## src/rtl/sr_bank_writer.sv

```systemverilog
// Purpose : drives S/R inputs of an external SR flip-flop bank until its q feedback equals a requested word.
// Latency : done pulses in the cycle after edge E0+SETTLE+2 (E0 = transfer edge); each retry adds SETTLE+2 cycles.
// Backpress: req_ready only in IDLE; requests presented while busy are ignored, nothing is queued.
//
// Ports:
//   clk, rst            rising-edge clock, asynchronous active-high reset
//   req_valid/req_ready/req_data   target handshake (transfer on valid & ready)
//   q_fb, qb_fb         q / qb feedback from the SR bank
//   s_out, r_out        registered set / reset excitation to the bank (never both 1 on a bit)
//   done                one-cycle completion pulse
//   err_mismatch        with done: q_fb differed from target after all retries
//   err_illegal         with done: some bit showed q_fb == qb_fb at the final check
//   retry_cnt           retries used by the last operation, cleared on transfer
module sr_bank_writer #(
    parameter int WIDTH     = 8,
    parameter int SETTLE    = 1,
    parameter int MAX_RETRY = 2,
    localparam int RW = (MAX_RETRY > 0) ? $clog2(MAX_RETRY + 1) : 1,
    localparam int CW = $clog2(SETTLE + 1)
) (
    input  logic             clk,
    input  logic             rst,
    input  logic             req_valid,
    input  logic [WIDTH-1:0] req_data,
    output logic             req_ready,
    input  logic [WIDTH-1:0] q_fb,
    input  logic [WIDTH-1:0] qb_fb,
    output logic [WIDTH-1:0] s_out,
    output logic [WIDTH-1:0] r_out,
    output logic             done,
    output logic             err_mismatch,
    output logic             err_illegal,
    output logic [RW-1:0]    retry_cnt
);

    typedef enum logic [1:0] {
        IDLE  = 2'd0,
        DRIVE = 2'd1,
        WAIT  = 2'd2,
        CHECK = 2'd3
    } state_t;

    state_t           state_q, state_d;
    logic [WIDTH-1:0] target_q, target_d;
    logic [CW-1:0]    cnt_q, cnt_d;
    logic [WIDTH-1:0] s_d, r_d;
    logic             done_d, mm_d, il_d;
    logic [RW-1:0]    rc_d;

    assign req_ready = (state_q == IDLE) & ~rst;

    always_ff @(posedge clk or posedge rst) begin
        if (rst) begin
            state_q      <= IDLE;
            target_q     <= '0;
            cnt_q        <= '0;
            s_out        <= '0;
            r_out        <= '0;
            done         <= 1'b0;
            err_mismatch <= 1'b0;
            err_illegal  <= 1'b0;
            retry_cnt    <= '0;
        end else begin
            state_q      <= state_d;
            target_q     <= target_d;
            cnt_q        <= cnt_d;
            s_out        <= s_d;
            r_out        <= r_d;
            done         <= done_d;
            err_mismatch <= mm_d;
            err_illegal  <= il_d;
            retry_cnt    <= rc_d;
        end
    end

    // Excitation is only ever t&~q (set) or ~t&q (reset); the two terms are
    // disjoint per bit, so the forbidden 11 code cannot be produced even when
    // the feedback itself is illegal. Every state other than the one-cycle
    // drive pulse falls back to the 00 hold code via the defaults.
    always_comb begin
        state_d  = state_q;
        target_d = target_q;
        cnt_d    = cnt_q;
        s_d      = '0;
        r_d      = '0;
        done_d   = 1'b0;
        mm_d     = err_mismatch;
        il_d     = err_illegal;
        rc_d     = retry_cnt;

        case (state_q)
            IDLE: begin
                if (req_valid) begin
                    target_d = req_data;
                    s_d      = req_data & ~q_fb;
                    r_d      = ~req_data & q_fb;
                    rc_d     = '0;
                    mm_d     = 1'b0;
                    il_d     = 1'b0;
                    state_d  = DRIVE;
                end
            end
            DRIVE: begin
                cnt_d   = CW'(SETTLE);
                state_d = WAIT;
            end
            WAIT: begin
                // Counter was loaded with SETTLE, so WAIT lasts exactly SETTLE cycles.
                if (cnt_q <= CW'(1)) begin
                    state_d = CHECK;
                end else begin
                    cnt_d = cnt_q - CW'(1);
                end
            end
            CHECK: begin
                if ((q_fb == target_q) && (qb_fb == ~target_q)) begin
                    state_d = IDLE;
                    done_d  = 1'b1;
                    mm_d    = 1'b0;
                    il_d    = 1'b0;
                end else if (retry_cnt < RW'(MAX_RETRY)) begin
                    rc_d    = retry_cnt + RW'(1);
                    s_d     = target_q & ~q_fb;
                    r_d     = ~target_q & q_fb;
                    state_d = DRIVE;
                end else begin
                    state_d = IDLE;
                    done_d  = 1'b1;
                    mm_d    = (q_fb != target_q);
                    il_d    = |(~(q_fb ^ qb_fb));
                end
            end
            default: state_d = IDLE;
        endcase
    end

endmodule

```

## config.mk

```make
export PLATFORM = ihp-sg13g2
export DESIGN_NAME = sr_bank_writer
export DESIGN_NICKNAME = d
export VERILOG_FILES = /design/src/rtl/sr_bank_writer.sv
export SDC_FILE = /design/constraint.sdc
export NUM_CORES = 1
export LEC_CHECK = 0
export ABC_AREA = 1
export BUFFER_PORTS_ARGS = -buffer_cell sg13g2_buf_2
export CAP_MARGIN = 5
export CORE_UTILIZATION = 55
export CTS_CLUSTER_SIZE = 5
export DETAILED_ROUTE_END_ITERATION = 8
export GPL_TIMING_DRIVEN = 0
export PLACE_DENSITY = 0.84
export SLEW_MARGIN = 10
export SYNTH_ARGS = -nofsm -noshare
export SYNTH_HDL_FRONTEND = slang
export SYNTH_SLANG_ARGS = --single-unit
```

## constraint.sdc

```tcl
create_clock -name clk -period 2 [get_ports clk]
set_clock_uncertainty 0.2 [all_clocks]
set_input_delay 0.2 -clock clk [delete_from_list [all_inputs] [get_ports clk]]
set_output_delay 0.2 -clock clk [all_outputs]
set_load 0.05 [all_outputs]
```

### After elaboration in Yosys (flattened, before gate mapping)

Index checks and enable logic that the tools add are counted.

| operators by class | value |
|---|---|
| reductions and logical operators | 7 |
| equality and inequality tests | 10 |
| $add $sub $neg | 1 |
| bitwise gates (word level) | 11 |
| order comparisons | 1 |
| $mul | 0 |
| shift operators | 0 |
| div/mod/pow operators | 0 |
| multiplexer cells | 26 |

Operators with widths:

| operator | number |
|---|---|
| two-way mux 8 bit | 6 |
| AND 8 bit | 4 |
| NOT 8 bit | 4 |
| case mux 8 bit (2 select lines) | 2 |
| equality test 8 bit | 2 |
| two-way mux 1 bit | 10 |
| two-way mux 2 bit | 4 |
| != test 8 bit | 1 |
| case mux 2 bit (4 select lines) | 1 |
| OR reduction 8 bit | 1 |
| bitwise XOR 8 bit | 1 |
| != test 2 bit, second input constant | 3 |
| equality test 2 bit, second input constant | 2 |
| case mux 1 bit (2 select lines) | 2 |
| case mux 2 bit (2 select lines) | 1 |
| AND reduction 4 bit | 1 |
| != test 3 bit, second input constant | 1 |
| AND reduction 3 bit | 1 |
| adder 2 x 1 -> 2 bit, second input constant | 1 |
| equality test 2 x 1 -> 1 bit, second input constant | 1 |
| zero test 2 bit | 1 |
| less-than comparator 2 bit, second input constant | 1 |
| AND reduction 2 bit | 1 |
| nonzero test 2 bit | 1 |
| 3 further kinds | 3 |

| storage, ports and cells | value |
|---|---|
| logic and storage cells | 64 |
| memory bits (read-only) | 0 |
| memories | 0 |
| memory bits (writable) | 0 |
| bits in latches | 0 |
| output and inout bits | 22 |
| bits in registers | 31 |
| input bits | 27 |

### Longest topological paths before layout

Gate-level depths: netlist of run 1.

| logic depth | value |
|---|---|
| word-level depth | 6 |
| depth in mapped cells | 12 |
| depth with buffers taken out | 12 |

### Least setup slack after synthesis of run 1

No wires, ideal clock.

| timing path | value |
|---|---|
| path kind | reg-to-output |
| from | register state_q[0] |
| to | output req_ready |
| cell stages (with the launch flop) | 2 |
| data required time | 1.600 ns |
| path slack | 0.891 ns |
| arrival | 0.709 ns |
| buffers on the path | 0 |
| cell sequence | dfrbpq_1 -> nor3_1 |

| on the way | value |
|---|---|
| longest elaborated chain between the ends | 2 |

Ends and longest elaborated chain:

| what | line | RTL |
|---|---|---|
| start: declaration | 43 | `state_t state_q, state_d;` |
| start signal: assignment | 64 | `state_q <= state_d;` |
| zero test 2 bit | 50 | `assign req_ready = (state_q == IDLE) & ~rst;` |
| AND 1 bit | 50 |  |
| end: declaration | 25 | `output logic req_ready,` |

Every way passes these cells.

### Worst setup path after layout of run 1

| timing path | value |
|---|---|
| from | input req_valid |
| to | register s_out[3] |

| on the way | value |
|---|---|
| longest elaborated chain between the ends | 2 |

Ends and longest elaborated chain:

| what | line | RTL |
|---|---|---|
| start: declaration | 23 | `input logic req_valid,` |
| two-way mux 8 bit | 93 | `if (req_valid) begin` |
| case mux 8 bit (2 select lines) | 91 | `case (state_q)` |
| net s_d[3] | 46 | `logic [WIDTH-1:0] s_d, r_d;` |
| end signal: assignment | 57 | `s_out <= '0;` |
| end signal: assignment | 67 | `s_out <= s_d;` |
| end: declaration | 28 | `output logic [WIDTH-1:0] s_out,` |

The timed path passes the listed nets, and every way through them passes these cells.
A chain may end at the register's enable or synchronous reset.

==> tab_implementation.tex, run 1 <==
\begin{tabular}{lr}
\hline
Metric & Value \\
\hline
\multicolumn{2}{l}{\textbf{Power}} \\
Fraction of power spent switching nets & 32.73\% \\
Sequential share of power & 51.6\% \\
Leakage Power & 107.7 nW \\
Internal power & 0.001624 W \\
Power share of the clock group & 12.6\% \\
Peak supply drop & 7.357 mV \\
Power per cell area & 602.2 mW/mm\^{}2 \\
Total net switching power & 0.0007904 W \\
Share of total power in combinational logic & 35.8\% \\
\multicolumn{2}{l}{\textbf{Synth}} \\
Count of synthesis-stage warnings from yosys & 1 \\
Share of Yosys cell area claimed by the top area cell type & 51.38\% \\
Count of state elements after synthesis & 31 \\
Syn\_area\_per\_cell & 15.64 sq um \\
Distinct cell type count after synthesis & 19 \\
Leading cell type by number of instances after synthesis & sg13g2\_nand2\_1 \\
Synth Flop Type & sg13g2\_dfrbpq\_1 \\
Post-synthesis cell count & 189 \\
Syn Std Cell Area & 0.002956 sq mm \\
Top cell types by occurrence after synthesis & 37 x sg13g2\_nand2\_1, 31 x sg13g2\_dfrbpq\_1, 18 x sg13g2\_o21ai\_1, 16 x sg13g2\_nand2\_2, 14 x sg13g2\_nor2\_1 \\
Fraction of the yosys area taken by sequential cells & 51.38\% \\
Top cell type by total area after synthesis & sg13g2\_dfrbpq\_1 \\
Top area cells in the synthesized netlist & sg13g2\_dfrbpq\_1 51\%, sg13g2\_nand2\_1 9.1\%, sg13g2\_nand2\_2 5.9\%, sg13g2\_o21ai\_1 5.5\%, sg13g2\_xnor2\_1 4.4\% \\
Synthesized net count & 216 \\
\multicolumn{2}{l}{\textbf{Routing}} \\
Metal3 routed WL & 2537 microns \\
Drt drc & 0 \\
Via total after detailed routing & 1,522 \\
DRT iter0 DRCs & 59 \\
Detailed-router iteration count before antenna repair & 4 \\
WL Metal2 & 3573 microns \\
Per-cell via count in the routed design & 5.397 \\
Average routed wire per standard cell & 22.30 microns \\
Routed Metal4 length & 155 microns \\
Total wire length after detailed routing & 6289 microns \\
Antenna-violating nets left & 0 \\
\multicolumn{2}{l}{\textbf{Floorplanning}} \\
Die Y & 108.3 microns \\
Standard-cell row count & 19 \\
Tap cell count & 0 \\
Die width & 108.3 microns \\
Starting density of the core & 56.41\% \\
Total Die Area & 0.01173 sq mm \\
Placeable core region & 0.005240 sq mm \\
Io pins & 49 \\
\multicolumn{2}{l}{\textbf{Status}} \\
Status & complete, no violations \\
\multicolumn{2}{l}{\textbf{Timing}} \\
Unrepaired setup endpoints after global routing & false \\
Clock period minus final worst setup slack & 1876 ps \\
Slew Limit Headroom & 90.10\% \\
Setup violations, final & 0 \\
Timing-limited maximum frequency & 533.0 MHz \\
Final cycle utilization of the critical path & 93.81\% \\
Final Hold Violating Endpoints & 0 \\
Worst hold-check slack & 102.5 ps \\
Max-fanout violation count & 0 \\
Worst Slack Setup Final & 123.8 ps \\
Setup TNS & 0 ps \\
Slew @ Worst Pin & 248.2 ps \\
Max-slew violation total from the final report & 0 \\
\multicolumn{2}{l}{\textbf{Clock network}} \\
Clock slew at reported path FFs & 40 ps \\
H-Tree Depth & 3 \\
Clock insertion delay at the later pin of the skew report & 220 ps \\
Sink count of the clock tree & 31 \\
Clock root cell & sg13g2\_buf\_4 \\
CTS tree & done \\
Clock tree buffer depth & 2 \\
Num CTS Buffers & 9 \\
\multicolumn{2}{l}{\textbf{Worst setup path}} \\
Largest fanout on the critical path & 8 \\
Arrival time at the worst endpoint & 1770 ps \\
CP max stage delay & 380 ps \\
Critical path, cell by cell & dlygate4sd3\_1 > buf\_2 > nand2\_2 > buf\_1 > inv\_2 > buf\_4 > buf\_2 > nand2\_1 > a21oi\_1 > dlygate4sd3\_1 \\
Data required time of the worst path & 1900 ps \\
Crit start category & input port \\
Slowest-stage cell, CP & sg13g2\_dlygate4sd3\_1 \\
Critical setup path kind & input port to flop \\
Critical path endpoint category & flop \\
\multicolumn{2}{l}{\textbf{Placed design}} \\
PortBufs & 48 \\
Detailed placement HPWL & 4615 microns \\
Weighted congestion at the end of routability-driven global placement & 0.4920 \\
Placement Setup Slack & 527.4 ps \\
\multicolumn{2}{l}{\textbf{Global routing}} \\
Number of antenna violations at the first check in global routing & 0 \\
Overall routing resource usage & 7.771\% \\
Pin count of the biggest net entering global routing & 9 \\
Vias in the first global route & 1,568 \\
Global-route wire length before repair & 9950 microns \\
GR Overflow Total & 0 \\
\multicolumn{2}{l}{\textbf{Worst hold path}} \\
Hold crit path type & flop to flop \\
\multicolumn{2}{l}{\textbf{Final layout}} \\
Share of cells above drive strength 1 & 32.27\% \\
Signed area change from the synthesized netlist to the final layout & 35.67\% \\
Net total in the final layout & 310 \\
Number of diodes & 0 \\
Final standard cell utilization of the core & 76.52\% \\
\multicolumn{2}{l}{\textbf{Job}} \\
Reported max-cap violation count & 0 \\
\hline
\end{tabular}
worst max-delay path: cells and delay by family:
kind / cells / cell delay, ps
AO/OA/AOI/OAI: 1 / 90
AND/OR/NAND/NOR: 2 / 140
buffers and inverters: 7 / 1320
per-stage QoR:
step / total power [W] / cell area [sq um] / instances
after floorplan: 0.001804 / 2956 / 189
after global placement: 0.002008 / 3391 / 237
after detailed placement: 0.002051 / 3464 / 247
after CTS: 0.002418 / 4008 / 282
after global routing: 0.002541 / 4010 / 282
final: 0.002415 / 4010 / 282
power by group through the flow:
stage | Clock (W) | Sequential (W) | Combinational, W
floorplan | 0 | 0.00142 | 0.000383
global placement | 0 | 0.00125 | 0.000763
detailed placement | 0 | 0.00125 | 0.000800
CTS | 0.000314 | 0.00124 | 0.000860
global route | 0.000338 | 0.00126 | 0.000941
finish | 0.000303 | 0.00125 | 0.000865
cell usage in the layout, fill, tap and decap left out:
cell / netlist / final
sg13g2_nand2b_1: 2 / 2
sg13g2_nand2_1: 37 / 37
sg13g2_nor2_2: 4 / 4
sg13g2_nand3b_1: 6 / 6
sg13g2_inv_1: 12 / 13
sg13g2_dlygate4sd3_1: 0 / 25
sg13g2_o21ai_1: 18 / 18
sg13g2_nand4_1: 1 / 1
sg13g2_dfrbpq_1: 31 / 31
sg13g2_a21oi_1: 8 / 8
sg13g2_xor2_1: 7 / 7
sg13g2_nor3_1: 2 / 2
sg13g2_xnor2_1: 9 / 9
sg13g2_buf_2: 1 / 50
sg13g2_nand2_2: 16 / 16
sg13g2_inv_2: 11 / 11
sg13g2_buf_1: 0 / 9
sg13g2_buf_4: 1 / 10
sg13g2_nand3_1: 5 / 5
sg13g2_nor2_1: 14 / 14
sg13g2_a22oi_1: 4 / 4
final timing paths:
check,cells past startpoint,start,slack [ps],to
setup / recovery,10,req_valid,120,s_out[3]
hold / removal,2,err_illegal,100,err_illegal
setup reg to reg,9,state_q[0],190,s_out[3]
hold reg to reg,2,err_illegal,100,err_illegal
max in group asynchronous,4,rst,1180,s_out[4]
min in group asynchronous,4,rst,330,r_out[5]
cell type report:
cell class	instances	area [sq um]
plain buffers	2	23.59
repair buffers	83	918.1
multi-input cells	133	1268
clock buffers	9	130.6
fillers	235	1230
inverters	23	145.2
clock inverters	1	5.443
flip-flops and latches	31	1519
routing by layer:
| layer | share of wire, % | track usage [%] | vias to the layer above |
|---|---|---|---|
| Metal1 | - | - | 814 |
| Metal2 | 57 | 21.71 | 677 |
| Metal3 | 40 | 10.87 | 29 |
| Metal4 | 2.5 | 0 | 2 |
| Metal5 | 0.37 | 0 | - |
registers in the layout, summed over array words and instances (netlist names):
name and cells:
r_out 8, retry_cnt 2, err_illegal 1, state_q 2, err_mismatch 1, done 1
target_q 8, s_out 8
logic make-up (layout without fill, tap and decap cells):
| family | after synthesis | after routing | synth area share (%) |
|---|---|---|---|
| buffers and inverters | 25 | 118 | 5.709 |
| xor gates and xnor gates | 16 | 16 | 7.858 |
| DFF | 31 | 31 | 51.38 |
| and+or+nand+nor | 87 | 87 | 25.60 |
| AOI/OAI and AO/OA | 30 | 30 | 9.449 |
repair_timing:
item,4_1_cts,5_1_grt
hold buffers,25,0
setup buffers,0,0
endpoints found under the setup margin,0,2
gates resized for setup,0,1
hold endpoints to repair,24,0
No activity file was read; power rests on OpenSTA's default activity.
==> inputs of run 2 (changes only) <==
--- a/config.mk
+++ b/config.mk
@@ -5,14 +5,13 @@
 export SDC_FILE = /design/constraint.sdc
 export NUM_CORES = 1
 export LEC_CHECK = 0
-export ABC_AREA = 1
 export BUFFER_PORTS_ARGS = -buffer_cell sg13g2_buf_2
 export CAP_MARGIN = 5
 export CORE_UTILIZATION = 55
 export CTS_CLUSTER_SIZE = 5
 export DETAILED_ROUTE_END_ITERATION = 8
 export GPL_TIMING_DRIVEN = 0
-export PLACE_DENSITY = 0.84
+export PLACE_DENSITY = 0.85
 export SLEW_MARGIN = 10
 export SYNTH_ARGS = -nofsm -noshare
 export SYNTH_HDL_FRONTEND = slang
==> run 2 against run 1 <==
  * Fmax up 4.7%
  * Synthesized cell count down 25%
  * Routed wire length up 0.68%
  * Cell area down 5.3%
  * Global-route usage up 0.66 points
  * First-iteration DRC count up 140%
  * Die area down 3.5%
  * Critical path depth down 3
  * Final cell count down 18%
  * Sequential power about the same
  * Largest power group unchanged
  * Highest routed layer is now Metal4
==> tab_implementation.tex, run 2 <==
\begin{tabular}{lr}
\hline
Metric & Value \\
\hline
\multicolumn{2}{l}{\textbf{Global routing}} \\
GR Overflow Total & 0 (unchanged) \\
Number of antenna violations at the first check in global routing & 0 (unchanged) \\
Vias in the first global route & 1,453 (-7.3\%) \\
Overall routing resource usage & 8.434\% (+0.66 points) \\
Pin count of the biggest net entering global routing & 9 (unchanged) \\
Global-route wire length before repair & 9878 microns (-0.72\%) \\
\multicolumn{2}{l}{\textbf{Worst setup path}} \\
Critical setup path kind & flop to flop \\
FF-to-FF setup slack & 210 ps (+20 ps) \\
Arrival time at the worst endpoint & 1700 ps (-70 ps) \\
Largest fanout on the critical path & 8 (unchanged) \\
Endpoint of the most critical register-to-register path & s\_out[5] \\
Data required time of the worst path & 1900 ps (about the same) \\
Critical path endpoint category & flop \\
Worst Reg-to-Reg Cells & 7 (-2) \\
Crit start category & flop \\
Startpoint of the worst-slack reg-to-reg timing path & state\_q[1] \\
\multicolumn{2}{l}{\textbf{Routing}} \\
WL Metal2 & 3415 microns (-4.4\%) \\
Total wire length after detailed routing & 6332 microns (+0.68\%) \\
Drt drc & 0 (unchanged) \\
Metal3 routed WL & 2471 microns (-2.6\%) \\
Detailed-router iteration count before antenna repair & 4 (unchanged) \\
Antenna-violating nets left & 0 (unchanged) \\
Routed Metal4 length & 444 microns (+190\%) \\
DRT iter0 DRCs & 141 (+140\%) \\
Per-cell via count in the routed design & 5.974 (+11\%) \\
Via total after detailed routing & 1,380 (-9.3\%) \\
Average routed wire per standard cell & 27.41 microns (+23\%) \\
\multicolumn{2}{l}{\textbf{Synth}} \\
Synthesized-area fraction occupied by xor and xnor cells & 12.95\% (+5.1 points) \\
Main combinational cell family by area after synthesis & simple AND/OR/NAND/NOR gates \\
Synth Flop Type & sg13g2\_dfrbpq\_1 \\
Post-synthesis cell count & 142 (-25\%) \\
Share of synthesized area spent on multiplexers & 5.894\% (+5.9 points) \\
Syn\_area\_per\_cell & 19.73 sq um (+26\%) \\
Count of state elements after synthesis & 31 (unchanged) \\
Top area cells in the synthesized netlist & sg13g2\_dfrbpq\_1 54\%, sg13g2\_xnor2\_1 8.3\%, sg13g2\_mux2\_1 5.2\%, sg13g2\_xor2\_1 4.7\%, sg13g2\_and2\_1 3.6\% \\
Syn Std Cell Area & 0.002801 sq mm (-5.2\%) \\
Leading cell type by number of instances after synthesis & sg13g2\_dfrbpq\_1 \\
Fraction of the yosys area taken by sequential cells & 54.22\% (+2.8 points) \\
Count of synthesis-stage warnings from yosys & 1 (unchanged) \\
Top cell type by total area after synthesis & sg13g2\_dfrbpq\_1 \\
Area fraction in and, or, nand and nor cells after synthesis & 17.10\% (-8.5 points) \\
Distinct cell type count after synthesis & 22 (+3) \\
Share of the synthesized area in compound gates (AO/OA/AOI/OAI) & 8.409\% (-1.0 points) \\
Share of Yosys cell area claimed by the top area cell type & 54.22\% (+2.8 points) \\
Top cell types by occurrence after synthesis & 31 x sg13g2\_dfrbpq\_1, 16 x sg13g2\_xnor2\_1, 13 x sg13g2\_nor2\_1, 11 x sg13g2\_and2\_1, 10 x sg13g2\_o21ai\_1 \\
Synthesized net count & 169 (-22\%) \\
\multicolumn{2}{l}{\textbf{Timing}} \\
Slew @ Worst Pin & 248.4 ps (+0.1924 ps) \\
Timing-limited maximum frequency & 557.8 MHz (+4.7\%) \\
Worst Slack Setup Final & 207.4 ps (+83.55 ps) \\
Setup TNS & 0 ps (unchanged) \\
Max-fanout violation count & 0 (unchanged) \\
Final Hold Violating Endpoints & 0 (unchanged) \\
Clock period minus final worst setup slack & 1793 ps (-83.55 ps) \\
Final cycle utilization of the critical path & 89.63\% (-4.2 points) \\
Max-slew violation total from the final report & 0 (unchanged) \\
Setup violations, final & 0 (unchanged) \\
Unrepaired setup endpoints after global routing & false \\
Slew Limit Headroom & 90.09\% (about the same) \\
\multicolumn{2}{l}{\textbf{Floorplanning}} \\
Starting density of the core & 57.96\% (+1.6 points) \\
Io pins & 49 (unchanged) \\
Die Y & 106.4 microns (-1.8\%) \\
Die width & 106.4 microns (-1.8\%) \\
Standard-cell row count & 18 (-1) \\
Tap cell count & 0 (unchanged) \\
Placeable core region & 0.004834 sq mm (-7.8\%) \\
Total Die Area & 0.01131 sq mm (-3.5\%) \\
\multicolumn{2}{l}{\textbf{Clock network}} \\
Num CTS Buffers & 9 (unchanged) \\
Number of buffers inserted to repair setup after CTS & 0 (unchanged) \\
Clock root cell & sg13g2\_buf\_4 \\
CTS tree & done \\
Clock tree buffer depth & 2 (unchanged) \\
Sink count of the clock tree & 31 (unchanged) \\
Clock insertion delay at the later pin of the skew report & 220 ps (about the same) \\
H-Tree Depth & 3 (unchanged) \\
Clock slew at reported path FFs & 40 ps (about the same) \\
\multicolumn{2}{l}{\textbf{Placed design}} \\
Number of instances in the placed design & 199 (-19\%) \\
Placement Setup Slack & 347.7 ps (-179.7 ps) \\
PortBufs & 48 (unchanged) \\
Weighted congestion at the end of routability-driven global placement & 0.4893 (-0.55\%) \\
Detailed placement HPWL & 4630 microns (+0.33\%) \\
Placement Cell Area & 0.003302 sq mm (-4.7\%) \\
\multicolumn{2}{l}{\textbf{Final layout}} \\
Non-filler instance count after layout & 231 (-18\%) \\
Net total in the final layout & 259 (-16\%) \\
Commonest non-fill, non-tap cell in the layout & sg13g2\_buf\_2 \\
Largest registers & r\_out x8, s\_out x8, target\_q x8 \\
Most frequent cells in the layout & 49 x sg13g2\_buf\_2, 31 x sg13g2\_dfrbpq\_1, 22 x sg13g2\_dlygate4sd3\_1 \\
Number of diodes & 0 (unchanged) \\
Signed area change from the synthesized netlist to the final layout & 35.56\% (about the same) \\
Layout Cell Area excl Fill & 0.003798 sq mm (-5.3\%) \\
Share of cells above drive strength 1 & 27.71\% (-4.6 points) \\
\multicolumn{2}{l}{\textbf{Power}} \\
Power per cell area & 648.1 mW/mm\^{}2 (+7.6\%) \\
Leakage Power & 96.53 nW (-10\%) \\
Peak supply drop & 3.758 mV (-49\%) \\
\multicolumn{2}{l}{\textbf{Worst hold path}} \\
Hold crit path type & input port to flop \\
Min-Delay Path Depth & 4 (+2) \\
Hold Crit Start & req\_valid \\
Min-Delay Endpoint & state\_q[0] \\
\multicolumn{2}{l}{\textbf{Status}} \\
Status & complete, no violations \\
\multicolumn{2}{l}{\textbf{Job}} \\
Reported max-cap violation count & 0 (unchanged) \\
\hline
\end{tabular}
-- run 2: changes by cell type in the layout (fill, tap and decap cells not counted), moves of 8 or more --
cell	previous run	this run
sg13g2_nand2_1	37	3
sg13g2_nand2_2	16	0
sg13g2_and2_1	0	11
sg13g2_inv_2	11	0
sg13g2_inv_1	13	4
sg13g2_mux2_1	0	8
sg13g2_o21ai_1	18	10
-- run 2: per-stage QoR --
stage,power [W],util (%),hold WS [ps]
after floorplan,0.001850,-,55.85
after global placement,0.002048,66.97,104.1
after detailed placement,0.002101,68.32,121.3
after CTS,0.002461,78.57,61.23
after global routing,0.002574,78.57,71.85
final,0.002461,78.57,68.87
-- run 2: worst max path at each step --
stage / start / end / depth (start not counted)
detailed placement: state_q[1] / target_q[1] / 7
global placement: q_fb[2] / err_illegal / 6
CTS: state_q[1] / s_out[0] / 7
floorplan: target_q[4] / err_illegal / 5
finish: state_q[1] / s_out[5] / 7
global route: state_q[1] / s_out[5] / 7
-- run 2: cell type report --
| type | instances | area [sq um] |
|---|---|---|
| clock buffer | 9 | 130.6 |
| inverter | 3 | 16.33 |
| multi-input combinational | 105 | 1243 |
| sequential | 31 | 1519 |
| fill | 188 | 1036 |
| buffer | 3 | 23.59 |
| clock inverter | 1 | 5.443 |
| timing repair buffer | 79 | 860.0 |
-- run 2: timing repair --
action                    CTS  global route
hold buffers               22             0
hold endpoints to repair   24             0
gates resized for setup     0             0
-- run 2: kinds of logic (layout without fill, tap and decap cells) --
kind of cell	after synthesis	after routing
buffers and inverters	6	95
flip-flops	31	31
AO/OA/AOI/OAI	23	23
XOR/XNOR	25	25
AND/OR/NAND/NOR	48	48
multiplexers	9	9
-- run 2: routing by layer --
layer	GRT usage (%)	share of wire, %	vias to the layer above
Metal5	0	0	-
Metal4	0.2605	7.0	0
Metal3	11.26	39	57
Metal2	23.84	54	629
Metal1	-	-	694
-- run 2: critical path: stages (launching register included) --
cell	delay, ps
sg13g2_dfrbpq_1	260
sg13g2_nand2_1	120
sg13g2_nor2_2	180
sg13g2_buf_1	160
sg13g2_buf_1	200
sg13g2_a22oi_1	100
sg13g2_nor2_1	80
sg13g2_dlygate4sd3_1	390
-- run 2: where the power goes --
| part | switching [W] | internal (W) |
|---|---|---|
| Combinational | 0.000494 | 0.000383 |
| Clock | 0.000142 | 0.000165 |
| Sequential | 0.000134 | 0.00114 |
| Total | 0.000771 | 0.00169 |
==> inputs of run 3 (changes only) <==
--- a/config.mk
+++ b/config.mk
@@ -7,6 +7,7 @@
 export LEC_CHECK = 0
 export BUFFER_PORTS_ARGS = -buffer_cell sg13g2_buf_2
 export CAP_MARGIN = 5
+export CORE_ASPECT_RATIO = 0.8
 export CORE_UTILIZATION = 55
 export CTS_CLUSTER_SIZE = 5
 export DETAILED_ROUTE_END_ITERATION = 8
==> run 3 against run 2 <==
  * Die area up 0.27%
  * First-iteration DRC count down 45%
  * Fmax down 0.89%
  * Largest cell class unchanged
==> tab_implementation.tex, run 3 (same netlist as run 2, synthesis figures left out) <==
\begin{tabular}{lr}
\hline
Metric & Value \\
\hline
\multicolumn{2}{l}{\textbf{Status}} \\
Status & complete, no violations \\
\multicolumn{2}{l}{\textbf{Global routing}} \\
Vias in the first global route & 1,420 (-2.3\%) \\
GR Overflow Total & 0 (unchanged) \\
Overall routing resource usage & 8.066\% (-0.37 points) \\
Pin count of the biggest net entering global routing & 9 (unchanged) \\
Top Usage Layer GRT & Metal2 \\
GRT Metal2 Usage & 21.07\% (-2.8 points) \\
Metal4 demand-to-capacity share in global routing & 0\% (-0.26 points) \\
Global-route wire length before repair & 9568 microns (-3.1\%) \\
Number of antenna violations at the first check in global routing & 0 (unchanged) \\
Metal3 capacity usage during global routing & 12.25\% (+0.99 points) \\
\multicolumn{2}{l}{\textbf{Timing}} \\
Max-slew violation total from the final report & 0 (unchanged) \\
Setup TNS & 0 ps (unchanged) \\
Clock period minus final worst setup slack & 1809 ps (+16.15 ps) \\
Setup violations, final & 0 (unchanged) \\
Final cycle utilization of the critical path & 90.44\% (+0.81 points) \\
Slew @ Worst Pin & 250.2 ps (+1.807 ps) \\
Worst hold-check slack & 53.98 ps (-14.90 ps) \\
Slew Limit Headroom & 90.02\% (about the same) \\
Timing-limited maximum frequency & 552.9 MHz (-0.89\%) \\
Final Hold Violating Endpoints & 0 (unchanged) \\
Max-fanout violation count & 0 (unchanged) \\
Unrepaired setup endpoints after global routing & false \\
\multicolumn{2}{l}{\textbf{Routing}} \\
Routed Metal4 length & 245 microns (-45\%) \\
Via total after detailed routing & 1,359 (-1.5\%) \\
Total wire length after detailed routing & 6235 microns (-1.5\%) \\
Antenna-violating nets left & 0 (unchanged) \\
DRT iter0 DRCs & 78 (-45\%) \\
Detailed-router iteration count before antenna repair & 4 (unchanged) \\
Average routed wire per standard cell & 27.11 microns (-1.1\%) \\
Metal3 routed WL & 2655 microns (+7.4\%) \\
Drt drc & 0 (unchanged) \\
WL Metal2 & 3333 microns (-2.4\%) \\
Per-cell via count in the routed design & 5.909 (-1.1\%) \\
\multicolumn{2}{l}{\textbf{Final layout}} \\
Largest registers & r\_out x8, s\_out x8, target\_q x8 \\
Net total in the final layout & 258 (-0.39\%) \\
Count of fill cells added during filler insertion & 196 (+4.3\%) \\
Share of cells above drive strength 1 & 27.83\% (+0.12 points) \\
Commonest non-fill, non-tap cell in the layout & sg13g2\_buf\_2 \\
Most frequent cells in the layout & 49 x sg13g2\_buf\_2, 31 x sg13g2\_dfrbpq\_1, 21 x sg13g2\_dlygate4sd3\_1 \\
Number of diodes & 0 (unchanged) \\
Signed area change from the synthesized netlist to the final layout & 34.97\% \\
\multicolumn{2}{l}{\textbf{Clock network}} \\
Number of buffers inserted to repair setup after CTS & 0 (unchanged) \\
H-Tree Depth & 3 (unchanged) \\
Clock slew at reported path FFs & 40 ps (about the same) \\
Clock insertion delay at the later pin of the skew report & 220 ps (about the same) \\
Sink count of the clock tree & 31 (unchanged) \\
CTS tree & done \\
Clock root cell & sg13g2\_buf\_4 \\
Num CTS Buffers & 9 (unchanged) \\
Clock tree buffer depth & 2 (unchanged) \\
\multicolumn{2}{l}{\textbf{Worst setup path}} \\
Buf/Inv on CP & 3 (unchanged) \\
FF-to-FF setup slack & 190 ps (-20 ps) \\
Data required time of the worst path & 1900 ps (about the same) \\
Crit start category & flop \\
CP delay by family, top & buffers and inverters \\
Critical setup path kind & flop to flop \\
Endpoint of the most critical register-to-register path & s\_out[5] \\
Largest fanout on the critical path & 8 (unchanged) \\
Critical path, cell by cell & nand2\_1 > nor2\_2 > buf\_1 > buf\_1 > a22oi\_1 > nor2\_1 > dlygate4sd3\_1 \\
CP max stage delay & 370 ps (-20 ps) \\
Worst Reg-to-Reg Cells & 7 (unchanged) \\
Slowest-stage cell, CP & sg13g2\_dlygate4sd3\_1 \\
Library cell appearing most often on the critical path & sg13g2\_buf\_1 \\
Arrival time at the worst endpoint & 1710 ps (about the same) \\
Critical path endpoint category & flop \\
Startpoint of the worst-slack reg-to-reg timing path & state\_q[1] \\
\multicolumn{2}{l}{\textbf{Worst hold path}} \\
Hold Crit Start & req\_valid \\
Hold crit path type & input port to flop \\
Min-Delay Endpoint & state\_q[0] \\
Min-Delay Path Depth & 4 (unchanged) \\
\multicolumn{2}{l}{\textbf{Floorplanning}} \\
Standard-cell row count & 16 (-2) \\
Die Y & 98.84 microns (-7.1\%) \\
Placeable core region & 0.004790 sq mm (-0.90\%) \\
Io pins & 49 (unchanged) \\
Starting density of the core & 58.48\% (+0.53 points) \\
Tap cell count & 0 (unchanged) \\
Die width & 114.8 microns (+7.9\%) \\
Total Die Area & 0.01135 sq mm (+0.27\%) \\
\multicolumn{2}{l}{\textbf{Placed design}} \\
Weighted congestion at the end of routability-driven global placement & 0.5227 (+6.8\%) \\
Detailed placement HPWL & 4598 microns (-0.68\%) \\
PortBufs & 48 (unchanged) \\
\multicolumn{2}{l}{\textbf{Power}} \\
Peak supply drop & 7.345 mV (+95\%) \\
Power per cell area & 649.7 mW/mm\^{}2 (+0.24\%) \\
Overall power & 0.002456 W (-0.19\%) \\
Leakage Power & 92.96 nW (-3.7\%) \\
\multicolumn{2}{l}{\textbf{Job}} \\
Reported max-cap violation count & 0 (unchanged) \\
\hline
\end{tabular}
run 3: changes by cell type in the layout (fill, tap and decap cells not counted):
| cell | before | now |
|---|---|---|
| sg13g2_dlygate4sd3_1 | 22 | 21 |
run 3: timing repair:
item                      4_1_cts  5_1_grt
hold buffers                   21        0
hold endpoints to repair       24        0
resized for setup               0        0
run 3: layout make-up:
type | count | area (sq um) | share of cell area [%]
Sequential cell | 31 | 1519 | 40.16
Multi-Input combinational cell | 105 | 1243 | 32.87
Timing Repair Buffer | 78 | 843.7 | 22.31
Inverter | 3 | 16.33 | 0.4319
Clock inverter | 1 | 5.443 | 0.1440
Buffer | 3 | 23.59 | 0.6238
Clock buffer | 9 | 130.6 | 3.455
run 3: worst max path at each step:
stage	endpoint	cells past startpoint	slack [ps]	startpoint
2_1_floorplan	err_illegal	5	770	target_q[4]
4_1_cts	s_out[4]	7	220	state_q[1]
5_1_grt	s_out[4]	7	70	state_q[1]
3_3_place_gp	err_illegal	6	620	q_fb[2]
3_5_place_dp	target_q[0]	7	340	state_q[0]
6_report	s_out[5]	7	190	state_q[1]
run 3: where the power goes:
group          total (W)  internal, W  switching (W)
clock           0.000308     0.000166       0.000143
combinational   0.000870     0.000378       0.000492
sequential       0.00128      0.00114       0.000136
run 3: stage by stage:
step	setup WS [ps]	instance area [sq um]	cells	util (%)
after global placement	624.6	3237	190	67.58
after global routing	72.21	3781	230	78.94
after floorplan	766.6	2801	142	-
after detailed placement	344.9	3302	199	68.94
final	191.2	3781	230	78.94
after CTS	220.8	3781	230	78.94
run 3: layer usage:
metal	vias to the layer above	share of wire [%]
Metal1	694	-
Metal2	629	53
Metal3	36	43
Metal4	0	3.9
Metal5	-	0
run 3: tightest hold or removal path, delay by kind of cell:
family	cells	cell delay, ps
AOI/OAI and AO/OA	1	80
buffers and inverters	1	70
and+or+nand+nor	2	100
